File: config.mk
export PLATFORM = asap7
export DESIGN_NAME = serial_subtractor
export DESIGN_NICKNAME = d
export VERILOG_FILES = /design/src/rtl/sub_pkg.sv /design/src/rtl/full_subtractor.sv /design/src/rtl/serial_subtractor.sv
export SDC_FILE = /design/constraint.sdc
export NUM_CORES = 1
export LEC_CHECK = 0
export BUFFER_PORTS_ARGS = -buffer_cell BUFx2_ASAP7_75t_R
export CORE_ASPECT_RATIO = 0.7
export CORE_MARGIN = 0.75
export CORE_UTILIZATION = 55
export CORNER = TC
export CTS_CLUSTER_DIAMETER = 20
export CTS_CLUSTER_SIZE = 40
export DETAILED_ROUTE_END_ITERATION = 8
export PLACE_DENSITY = 0.9
export SYNTH_ARGS = -nofsm -noshare
export SYNTH_HDL_FRONTEND = slang
export SYNTH_SLANG_ARGS = --single-unit
File: constraint.sdc
# times in ps, capacitances in fF
create_clock -name clk -period 326 [get_ports clk]
set_input_delay 65.2 -clock clk [delete_from_list [all_inputs] [get_ports clk]]
set_output_delay 65.2 -clock clk [all_outputs]
set_load 2 [all_outputs]
File: src/rtl/sub_pkg.sv
// Shared types and defaults for the bit-serial subtractor.
// Latency: none, declarations only.
// Backpressure: not applicable.
package sub_pkg;

    localparam int SUB_WIDTH_DEFAULT = 8;

    typedef enum logic [1:0] {
        IDLE = 2'd0,
        RUN  = 2'd1,
        DONE = 2'd2
    } state_t;

endpackage

File: src/rtl/full_subtractor.sv
// One-bit full subtractor cell computing a - b - bin.
// Latency: combinational.
// Backpressure: none.
module full_subtractor (
    input  logic a,
    input  logic b,
    input  logic bin,
    output logic d,
    output logic bout
);

    assign d    = a ^ b ^ bin;
    assign bout = (~a & b) | (~(a ^ b) & bin);

endmodule

File: src/rtl/serial_subtractor.sv
// Bit-serial A-B, LSB first; optional Overflow output with SERIAL_SUBTRACTOR_OVF_EN.
// Latency: Done is high in the cycle closed by edge WIDTH+1 after the accepting edge; throughput WIDTH+2.
// Backpressure: Start is ignored while Busy is high; there is no output stall.
module serial_subtractor
    import sub_pkg::*;
#(
    parameter int WIDTH = SUB_WIDTH_DEFAULT
) (
    input  logic             clk,
    input  logic             rst,
    input  logic             Start,
    input  logic [WIDTH-1:0] A,
    input  logic [WIDTH-1:0] B,
    output logic             Busy,
    output logic             Done,
    output logic [WIDTH-1:0] Diff,
    output logic             Borrow
`ifdef SERIAL_SUBTRACTOR_OVF_EN
    ,
    output logic             Overflow
`endif
);

    localparam int             CW       = $clog2(WIDTH + 1);
    localparam logic [CW-1:0]  CNT_LAST = CW'(WIDTH - 1);

    state_t           state;
    state_t           state_nxt;
    logic [WIDTH-1:0] sh_a;
    logic [WIDTH-1:0] sh_b;
    logic             bw;
    logic [CW-1:0]    cnt;
    logic             cell_d;
    logic             cell_bout;
    logic             last_bit;

    full_subtractor u_cell (
        .a    (sh_a[0]),
        .b    (sh_b[0]),
        .bin  (bw),
        .d    (cell_d),
        .bout (cell_bout)
    );

    assign last_bit = (cnt == CNT_LAST);

    always_ff @(posedge clk) begin
        if (rst) begin
            state <= IDLE;
        end else begin
            state <= state_nxt;
        end
    end

    always_comb begin
        state_nxt = state;
        case (state)
            IDLE:    if (Start) state_nxt = RUN;
            RUN:     if (last_bit) state_nxt = DONE;
            DONE:    state_nxt = IDLE;
            default: state_nxt = IDLE;
        endcase
    end

    always_comb begin
        Busy = (state != IDLE);
        Done = (state == DONE);
    end

    // Operands shift right with sign fill so the MSB stays visible for overflow.
    always_ff @(posedge clk) begin
        if (rst) begin
            sh_a     <= '0;
            sh_b     <= '0;
            bw       <= 1'b0;
            cnt      <= '0;
            Diff     <= '0;
            Borrow   <= 1'b0;
`ifdef SERIAL_SUBTRACTOR_OVF_EN
            Overflow <= 1'b0;
`endif
        end else begin
            case (state)
                IDLE: begin
                    if (Start) begin
                        sh_a <= A;
                        sh_b <= B;
                        bw   <= 1'b0;
                        cnt  <= '0;
                    end
                end
                RUN: begin
                    sh_a <= {sh_a[WIDTH-1], sh_a[WIDTH-1:1]};
                    sh_b <= {sh_b[WIDTH-1], sh_b[WIDTH-1:1]};
                    bw   <= cell_bout;
                    cnt  <= cnt + CW'(1);
                    Diff <= {cell_d, Diff[WIDTH-1:1]};
                    if (last_bit) begin
                        Borrow   <= cell_bout;
`ifdef SERIAL_SUBTRACTOR_OVF_EN
                        Overflow <= (sh_a[WIDTH-1] ^ sh_b[WIDTH-1]) &
                                    (sh_a[WIDTH-1] ^ cell_d);
`endif
                    end
                end
                default: ;
            endcase
        end
    end

endmodule

==> results of run 1 <==
==> cell usage in the layout, fill, tap and decap left out, drive strengths merged <==
master | Yosys | routed
DFFHQN | 32 | 32
OR4 | 3 | 3
AOI221 | 13 | 13
AND3 | 3 | 3
AND2 | 4 | 4
OR2 | 1 | 1
FA | 1 | 1
OA211 | 13 | 13
OR3 | 6 | 6
AO21 | 10 | 10
INV | 19 | 19
AO32 | 2 | 2
NOR2 | 3 | 3
BUF | 11 | 41
XOR2 | 1 | 1
NAND2 | 19 | 19
OA21 | 14 | 14
==> flip-flops by register name, summed over array words and instances (netlist names) <==
name	flops
sh_a	8
sh_b	8
state	2
cnt	4
Diff	8
Borrow	1
bw	1
==> power breakdown <==
part	total [W]	internal, W	switching (W)
combinational	0.0000451	0.0000217	0.0000234
clock	0.0000650	0.0000268	0.0000382
sequential	0.000131	0.000125	0.00000508
==> worst max-delay path: cells and delay by family (launching register included) <==
family	cells	cell delay, ps
DFF	1	59
buffers and inverters	2	49
and+or+nand+nor	1	31
==> through the flow <==
step,instance area [sq um],hold slack (ps),util,total power (W)
2_1_floorplan,21.7,58.0,-,0.000170
3_3_place_gp,24.5,60.8,0.640,0.000179
3_5_place_dp,24.5,61.2,0.640,0.000180
4_1_cts,25.1,41.0,0.656,0.000241
5_1_grt,25.1,39.6,0.656,0.000247
6_report,25.1,41.3,0.656,0.000241
==> per-layer routing <==
layer / part of all wire / global-route usage
M3: 0.48 / 0.170
M5: 0.029 / 0.0275
M2: 0.38 / 0.184
M7: 0 / 0
M4: 0.10 / 0.0320
M6: 0 / 0
==> area by class of cell <==
class	instances	area, sq um	area share
Inverter	19	0.831	0.0332
Tap cell	38	1.11	0.0442
Clock buffer	7	0.598	0.0239
Timing Repair Buffer	34	2.55	0.102
Multi-Input combinational cell	93	10.6	0.425
Sequential cell	32	9.33	0.372
==> cells by family (layout without fill, tap and decap cells) <==
group / Yosys count / in the layout / synth area share
xor gates and xnor gates: 1 / 1 / 0.00740
adders and majority gates: 1 / 1 / 0.00942
and+or+nand+nor: 39 / 39 / 0.164
buffers and inverters: 30 / 60 / 0.0781
AOI/OAI and AO/OA: 52 / 52 / 0.311
DFF: 32 / 32 / 0.431
==> worst paths after layout <==
kind | to | slack [ps] | cells after the start | start
min reg2reg | sh_b[2] | 60 | 1 | sh_b[2]
max reg2reg | sh_b[1] | 93 | 5 | state[0]
min | sh_a[6] | 41 | 3 | A[6]
max | Done | 71 | 3 | state[1]
==> qor.csv, run 1 <==
metric,value,unit
die area,60.8,sq um
diode count,0,
most numerous cell in the Yosys netlist,DFFHQNx1,
setup TNS,0,ps
vias post-DR,1509,
worst relative slew slack,0.687,
Max Root-Sink Buffers,2,
Max VDD drop,2.90,mV
Synth Register Bits,32,
Max Slew Vio Count,0,
Leak,19.5,nW
Initial Util,0.567,
Setup Slack @ Placement,98.2,ps
Routed M2 length,145,microns
drt pass-1 iters,3,
cell count after synthesis,155,
setup bufs post-CTS,0,
total congestion overflow,0,
Via-to-Cell Ratio,6.77,
Worst-Margin Slew,100,ps
number of global-route vias before repair,1479,
synth unique cells,21,
final antenna-violating net count,0,
M4 wire length,39,microns
global-route wire length before repair,625,microns
f_max,3.92,GHz
Syn Area/Cell,0.140,sq um
Synth Cell Area,21.7,sq um
slowest cell on the critical path,DFFHQNx1,
DRC viols,0,
Post-Place Cells,216,
Startpoint Class,register,
CTS tree,done,
Core Region,38.2,sq um
worst skew pair latency,51,ps
Synth Net Count,175,
Clock Sinks,32,
status,finished clean,
row count,19,
CP Class,reg2out,
critical path arrival,190,ps
fillers,207,
unrepaired setup endpoints after global routing,false,
Synth area leader,DFFHQNx1,
crit share post-route,0.783,
Synth async-reset ratio,0,
Fin Clk Skew,4.40,ps
WL/cell,1.70,microns
Die H,6.75,microns
CTS root buf,BUFx2,
area grow syn2layout,15.7,%
post-synth top area share,0.431,
most frequent cells after synthesis,"DFFHQNx1 (32), INVx1 (19), NAND2x1 (19), OA21x2 (14)",
PwrDens,9600,nW/um^2
GP Congestion,0.506,
cts hold-fix bufs,0,
Max-cap violations,0,
post-synthesis sequential area ratio,0.431,
Chip Width,9.00,microns
Yosys warning count,1,
dpl hpwl,284,microns
setup violators final,0,
final worst slack,70.8,ps
GR Util All Layers,0.0843,
final WL,378,microns
Synth area leaders,"DFFHQNx1 (43%), AOI221x1 (12%), NAND2x1 (7.7%), OA211x2 (7.0%), OA21x2 (6.6%)",
Max H-tree Level,2,
clock transition at the registers of the reported paths,29,ps
minimum clock period,255,ps
pin count of the biggest net entering global routing,18,
worst endpoint required time,261,ps
Nets,205,
Non-Filler Instances,223,
class of the worst hold path,in2reg,
DR iter-0 viols,11,
CP max stage delay,59,ps
Hold Fails Final Rpt,0,
CP endpoint kind,output port,
prevailing post-synth register cell,DFFHQNx1,
M3 WL,181,microns
Port-buffer cells,29,
crit path max fanout,8,
total I/O pin count,30,
layout cell share with drive strength beyond 1,0.427,
Inserted Clock Buffers,5,
Resize count post-CTS,0,
crit path cell chain,"INVx1, AND2x2, BUFx2",
Power figures use the tool's default switching activity.
==> inputs of run 2 (changes only) <==
Settings changed: CORE_UTILIZATION 55 to 50, PLACE_DENSITY 0.9 to 0.87.
Clock period 326 ps to 228 ps, I/O delays scaled along.
==> qor.csv, run 2 (same netlist as run 1, synthesis figures left out) <==
metric,value,unit,change
status,finished clean,,
minimum clock period,220,ps,
PwrDens,13400,nW/um^2,+39%
vias post-DR,1571,,+4.1%
Fin Clk Skew,3.61,ps,-0.791 ps
Hold Fails Final Rpt,0,,unchanged
CTS root buf,BUFx2,,
total I/O pin count,30,,unchanged
Largest regs,"Diff (8), sh_a (8), sh_b (8)",,
worst endpoint required time,182,ps,-78 ps
Initial Util,0.512,,-0.0543
dpl hpwl,273,microns,-3.8%
crit path cell chain,"BUFx6f, AND2x2, BUFx3",,
GP Congestion,0.533,,+5.5%
Final Util,0.616,,-0.0397
GR Util All Layers,0.0789,,-0.00541
die area,65.6,sq um,+8.0%
drt pass-1 iters,2,,-1
CTS tree,done,,
Max H-tree Level,2,,unchanged
DR iter-0 viols,50,,+39
Clock Sinks,32,,unchanged
Die H,7.01,microns,+3.8%
Max Slew Vio Count,0,,unchanged
Design Power,0.000348,W,+45%
worst skew pair latency,50,ps,about the same
final WL,387,microns,+2.4%
cts hold-fix bufs,0,,unchanged
Core Region,42.3,sq um,+11%
final antenna-violating net count,0,,unchanged
crit path max fanout,4,,-4
total congestion overflow,0,,unchanged
diode count,0,,unchanged
combinational group share of total power,0.197,,+0.010
switching share of power,0.275,,-0.00208
Leak,21.2,nW,+8.8%
class of the worst hold path,in2reg,,
setup TNS,0,ps,unchanged
sequential share of power,0.534,,-0.008
pin count of the biggest net entering global routing,33,,+15
P_int,0.000253,W,+45%
unrepaired setup endpoints after global routing,false,,
Inserted Clock Buffers,5,,unchanged
Via-to-Cell Ratio,6.74,,-0.36%
clock transition at the registers of the reported paths,30,ps,about the same
Max Root-Sink Buffers,2,,unchanged
DRC viols,0,,unchanged
f_max,4.54,GHz,
crit share post-route,0.967,,
number of global-route vias before repair,1516,,+2.5%
critical path's top delay family,flip-flops,,
Psw,0.0000959,W,+44%
setup violators final,0,,unchanged
Chip Width,9.37,microns,+4.1%
slowest cell on the critical path,DFFHQNx1,,
Max VDD drop,3.63,mV,+25%
area grow syn2layout,20.2,%,
Max-cap violations,0,,unchanged
Startpoint Class,register,,
row count,20,,+1
"commonest non-fill, non-tap cell in the layout",BUFx2,,
global-route wire length before repair,658,microns,+5.3%
critical path arrival,175,ps,-15 ps
WL/cell,1.66,microns,-2.0%
CP max stage delay,62,ps,+3 ps
Port-buffer cells,29,,unchanged
"commonest non-fill, non-tap cells in the layout","BUFx2 (34), DFFHQNx1 (32), NAND2x1 (19)",,
Nets,212,,+3.4%
Worst-Margin Slew,99.5,ps,-0.796 ps
CP bufs+invs,2,,unchanged
CP Class,reg2out,,
worst relative slew slack,0.689,,+0.00249
CP endpoint kind,output port,,
layout cell share with drive strength beyond 1,0.456,,+0.0289
Clock power frac,0.269,,about the same
-- run 2: cell types whose count changed in the layout (fill, tap and decap cells not counted) --
cell    before  now
INVx1       19   18
BUFx3        5   10
BUFx4f       2    1
INVx2        0    1
BUFx6f       0    4
-- run 2: per-layer routing --
| layer | routed length [microns] | GRT usage | up-vias |
|---|---|---|---|
| M1 | - | - | 616 |
| M2 | 154 | 0.177 | 832 |
| M3 | 181 | 0.146 | 95 |
| M4 | 36 | 0.0374 | 28 |
| M5 | 14 | 0.0281 | 0 |
| M6 | 0 | 0 | 0 |
| M7 | 0 | 0 | - |
-- run 2: through the flow --
step                hold WS, ps  setup WS, ps  instance area (sq um)  instances
finish                     20.3          7.58                   26.0        233
global placement           60.8          15.5                   24.8        220
global route               18.4        0.0369                   26.0        233
detailed placement         60.6          11.7                   24.8        220
CTS                        19.9          4.22                   26.2        234
floorplan                  58.0          10.1                   21.7        155
-- run 2: final cells by class --
cell class	instances	area [sq um]
fillers	216	16.2
clock buffers	8	0.627
repair buffers	41	3.43
well taps	40	1.17
flip-flops and latches	32	9.33
inverters	19	0.846
multi-input cells	93	10.6
-- run 2: power by group through the flow --
| stage | Combinational [W] | Sequential [W] | Clock (W) |
|---|---|---|---|
| after global placement | 0.0000650 | 0.000193 | 0 |
| after floorplan | 0.0000512 | 0.000192 | 0 |
| after global routing | 0.0000722 | 0.000187 | 0.0000998 |
| final | 0.0000686 | 0.000186 | 0.0000937 |
| after CTS | 0.0000684 | 0.000186 | 0.0000940 |
| after detailed placement | 0.0000664 | 0.000193 | 0 |
-- run 2: repair_timing --
action	CTS	global route
endpoints found under the hold margin	0	0
resized for setup	4	2
setup buffers	6	0
setup endpoints to repair	2	9
-- run 2: path summary, 6_finish.rpt --
path	startpoint	end	slack [ps]	cells past startpoint
max	state[0]	Done	8	3
min	A[4]	sh_a[4]	20	3
max reg2reg	cnt[1]	Borrow	9	4
min reg2reg	sh_a[2]	sh_a[2]	61	1
-- run 2: worst min-delay path: stages --
cell	delay [ps]
BUFx2	15
NAND2x1	11
AOI221x1	14
==> inputs of run 3 (changes only) <==
--- a/config.mk
+++ b/config.mk
@@ -9,10 +9,10 @@
 export CORE_ASPECT_RATIO = 0.7
 export CORE_MARGIN = 0.75
-export CORE_UTILIZATION = 50
+export CORE_UTILIZATION = 55
 export CORNER = TC
 export CTS_CLUSTER_DIAMETER = 20
 export CTS_CLUSTER_SIZE = 40
 export DETAILED_ROUTE_END_ITERATION = 8
-export PLACE_DENSITY = 0.87
+export PLACE_DENSITY = 0.9
 export SYNTH_ARGS = -nofsm -noshare
 export SYNTH_HDL_FRONTEND = slang
==> constraint.sdc (replaced) <==
# times in ps, capacitances in fF
create_clock -name clk -period 220 [get_ports clk]
set_input_delay 44 -clock clk [delete_from_list [all_inputs] [get_ports clk]]
set_output_delay 44 -clock clk [all_outputs]
set_load 10 [all_outputs]
==> qor.csv, run 3 (same netlist as run 1, synthesis figures left out) <==
metric,value,unit,change
number of global-route vias before repair,1536,,+1.3%
Clock Sinks,32,,unchanged
Design Power,0.000377,W,+8.3%
CP max stage delay,61,ps,about the same
Chip Width,9.00,microns,-3.9%
layout cell share with drive strength beyond 1,0.477,,+0.0212
GP Congestion,0.502,,-5.8%
Max Root-Sink Buffers,2,,unchanged
switching share of power,0.298,,+0.0231
clock transition at the registers of the reported paths,29,ps,-2 ps
dpl hpwl,295,microns,+8.3%
crit path cell chain,"BUFx6f, AND2x4, BUFx12f",,
minimum clock period,222,ps,
diode count,0,,unchanged
Max Slew Vio Count,0,,unchanged
Startpoint Class,register,,
CP Class,reg2out,,
Post-Place Cells,220,,unchanged
total I/O pin count,30,,unchanged
Non-Filler Instances,235,,+0.86%
worst skew pair latency,51,ps,about the same
Initial Util,0.567,,+0.0543
CP endpoint kind,output port,,
vias post-DR,1592,,+1.3%
global-route wire length before repair,665,microns,+1.1%
Fin Clk Skew,3.41,ps,-0.201 ps
Largest regs,"Diff (8), sh_a (8), sh_b (8)",,
fillers,185,,-14%
slowest cell on the critical path,DFFHQNx1,,
drt pass-1 iters,4,,+2
register-to-register setup slack,-2,ps,-10 ps
Max VDD drop,3.87,mV,+6.6%
final WL,427,microns,+10%
status,"finished, violations left",,
worst endpoint required time,176,ps,-6 ps
Final Util,0.707,,+0.0908
hold_sp,B[0],,
Max-cap violations,0,,unchanged
R2R Path End,cnt[2],,
row count,19,,-5.0%
Leak,23.2,nW,+9.3%
"commonest non-fill, non-tap cells in the layout","DFFHQNx1 (32), BUFx2 (32), INVx1 (18)",,
Via-to-Cell Ratio,6.77,,+0.47%
DR iter-0 viols,13,,-74%
setup TNS,-5.40,ps,-5.40 ps
Inserted Clock Buffers,5,,unchanged
PwrDens,14000,nW/um^2,+4.4%
DRC viols,0,,unchanged
final worst slack,-2.43,ps,-10.0 ps
final antenna-violating net count,0,,unchanged
Hold Crit Endpoint,sh_b[0],,
area grow syn2layout,24.7,%,
class of the worst hold path,in2reg,,
CTS root buf,BUFx2,,
combinational group share of total power,0.235,,+0.038
Hold Fails Final Rpt,0,,unchanged
Worst-Margin Slew,103,ps,+3.94 ps
setup violators final,3,,+3
pin count of the biggest net entering global routing,18,,-45%
sequential share of power,0.512,,-0.022
crit share post-route,1.01,,
Hold Worst Slack,18.6,ps,-1.72 ps
WL/cell,1.82,microns,+9.4%
die area,60.8,sq um,-7.4%
worst reg-to-reg path cell count,5,,+1
worst relative slew slack,0.677,,-0.0123
Port-buffer cells,29,,unchanged
CTS tree,done,,
f_max,4.50,GHz,
Core Region,38.2,sq um,-9.6%
Max H-tree Level,2,,unchanged
Die H,6.75,microns,-3.7%
Clock power frac,0.254,,-0.015
Worst Hold Depth,3,,unchanged
crit path max fanout,5,,+1
total congestion overflow,0,,unchanged
Nets,217,,+2.4%
Psw,0.000113,W,+17%
GR Util All Layers,0.0931,,+0.0142
P_int,0.000265,W,+4.9%
RR Startpoint,state[0],,
critical path arrival,178,ps,+4 ps
unrepaired setup endpoints after global routing,true,,
failing checks,negative setup slack,,
run 3: cell type report:
class | count | area, sq um | share of cell area
repair buffers | 45 | 4.21 | 0.156
well taps | 38 | 1.11 | 0.0410
inverters | 19 | 0.846 | 0.0313
clock buffers | 7 | 0.598 | 0.0221
flip-flops and latches | 32 | 9.33 | 0.345
multi-input cells | 94 | 10.9 | 0.404
run 3: worst max path at each step:
| stage | from | to | depth (start not counted) |
|---|---|---|---|
| floorplan | state[1] | cnt[2] | 4 |
| global placement | cnt[1] | Borrow | 4 |
| detailed placement | cnt[1] | Borrow | 4 |
| CTS | state[0] | Done | 3 |
| global route | state[0] | Done | 3 |
| finish | state[0] | Done | 3 |
run 3: power groups by stage:
stage	registers, W	logic [W]	clock network, W
after global placement	0.000200	0.0000807	0
after global routing	0.000194	0.0000919	0.000102
after detailed placement	0.000200	0.0000823	0
final	0.000193	0.0000885	0.0000957
after floorplan	0.000200	0.0000646	0
after CTS	0.000193	0.0000850	0.0000960
run 3: timing repair:
item                       in CTS  in global routing
pin swaps                       1                  0
setup endpoints to repair       2                 18
hold buffers                    0                  0
setup buffers                   4                  0
gates resized for setup        14                  9
gates cloned                    1                  3
run 3: critical path, delay by kind of cell, from the launching register on:
kind	cells	cell delay (ps)
flip-flops	1	61
AND/OR/NAND/NOR	1	20
buffers and inverters	2	45
run 3: per-stage QoR:
step / cell area (sq um) / setup slack [ps]
2_1_floorplan: 21.7 / -4.77
3_3_place_gp: 25.0 / 7.82
6_report: 27.0 / -2.43
4_1_cts: 26.5 / -2.00
5_1_grt: 27.0 / -10.4
3_5_place_dp: 25.0 / 1.84
run 3: routing by layer:
metal | wire (microns) | global-route usage | vias up
M3 | 206 | 0.187 | 121
M6 | 0 | 0 | 0
M7 | 0 | 0 | -
M1 | - | - | 627
M4 | 54 | 0.0514 | 25
M2 | 150 | 0.181 | 819
M5 | 17 | 0.0382 | 0
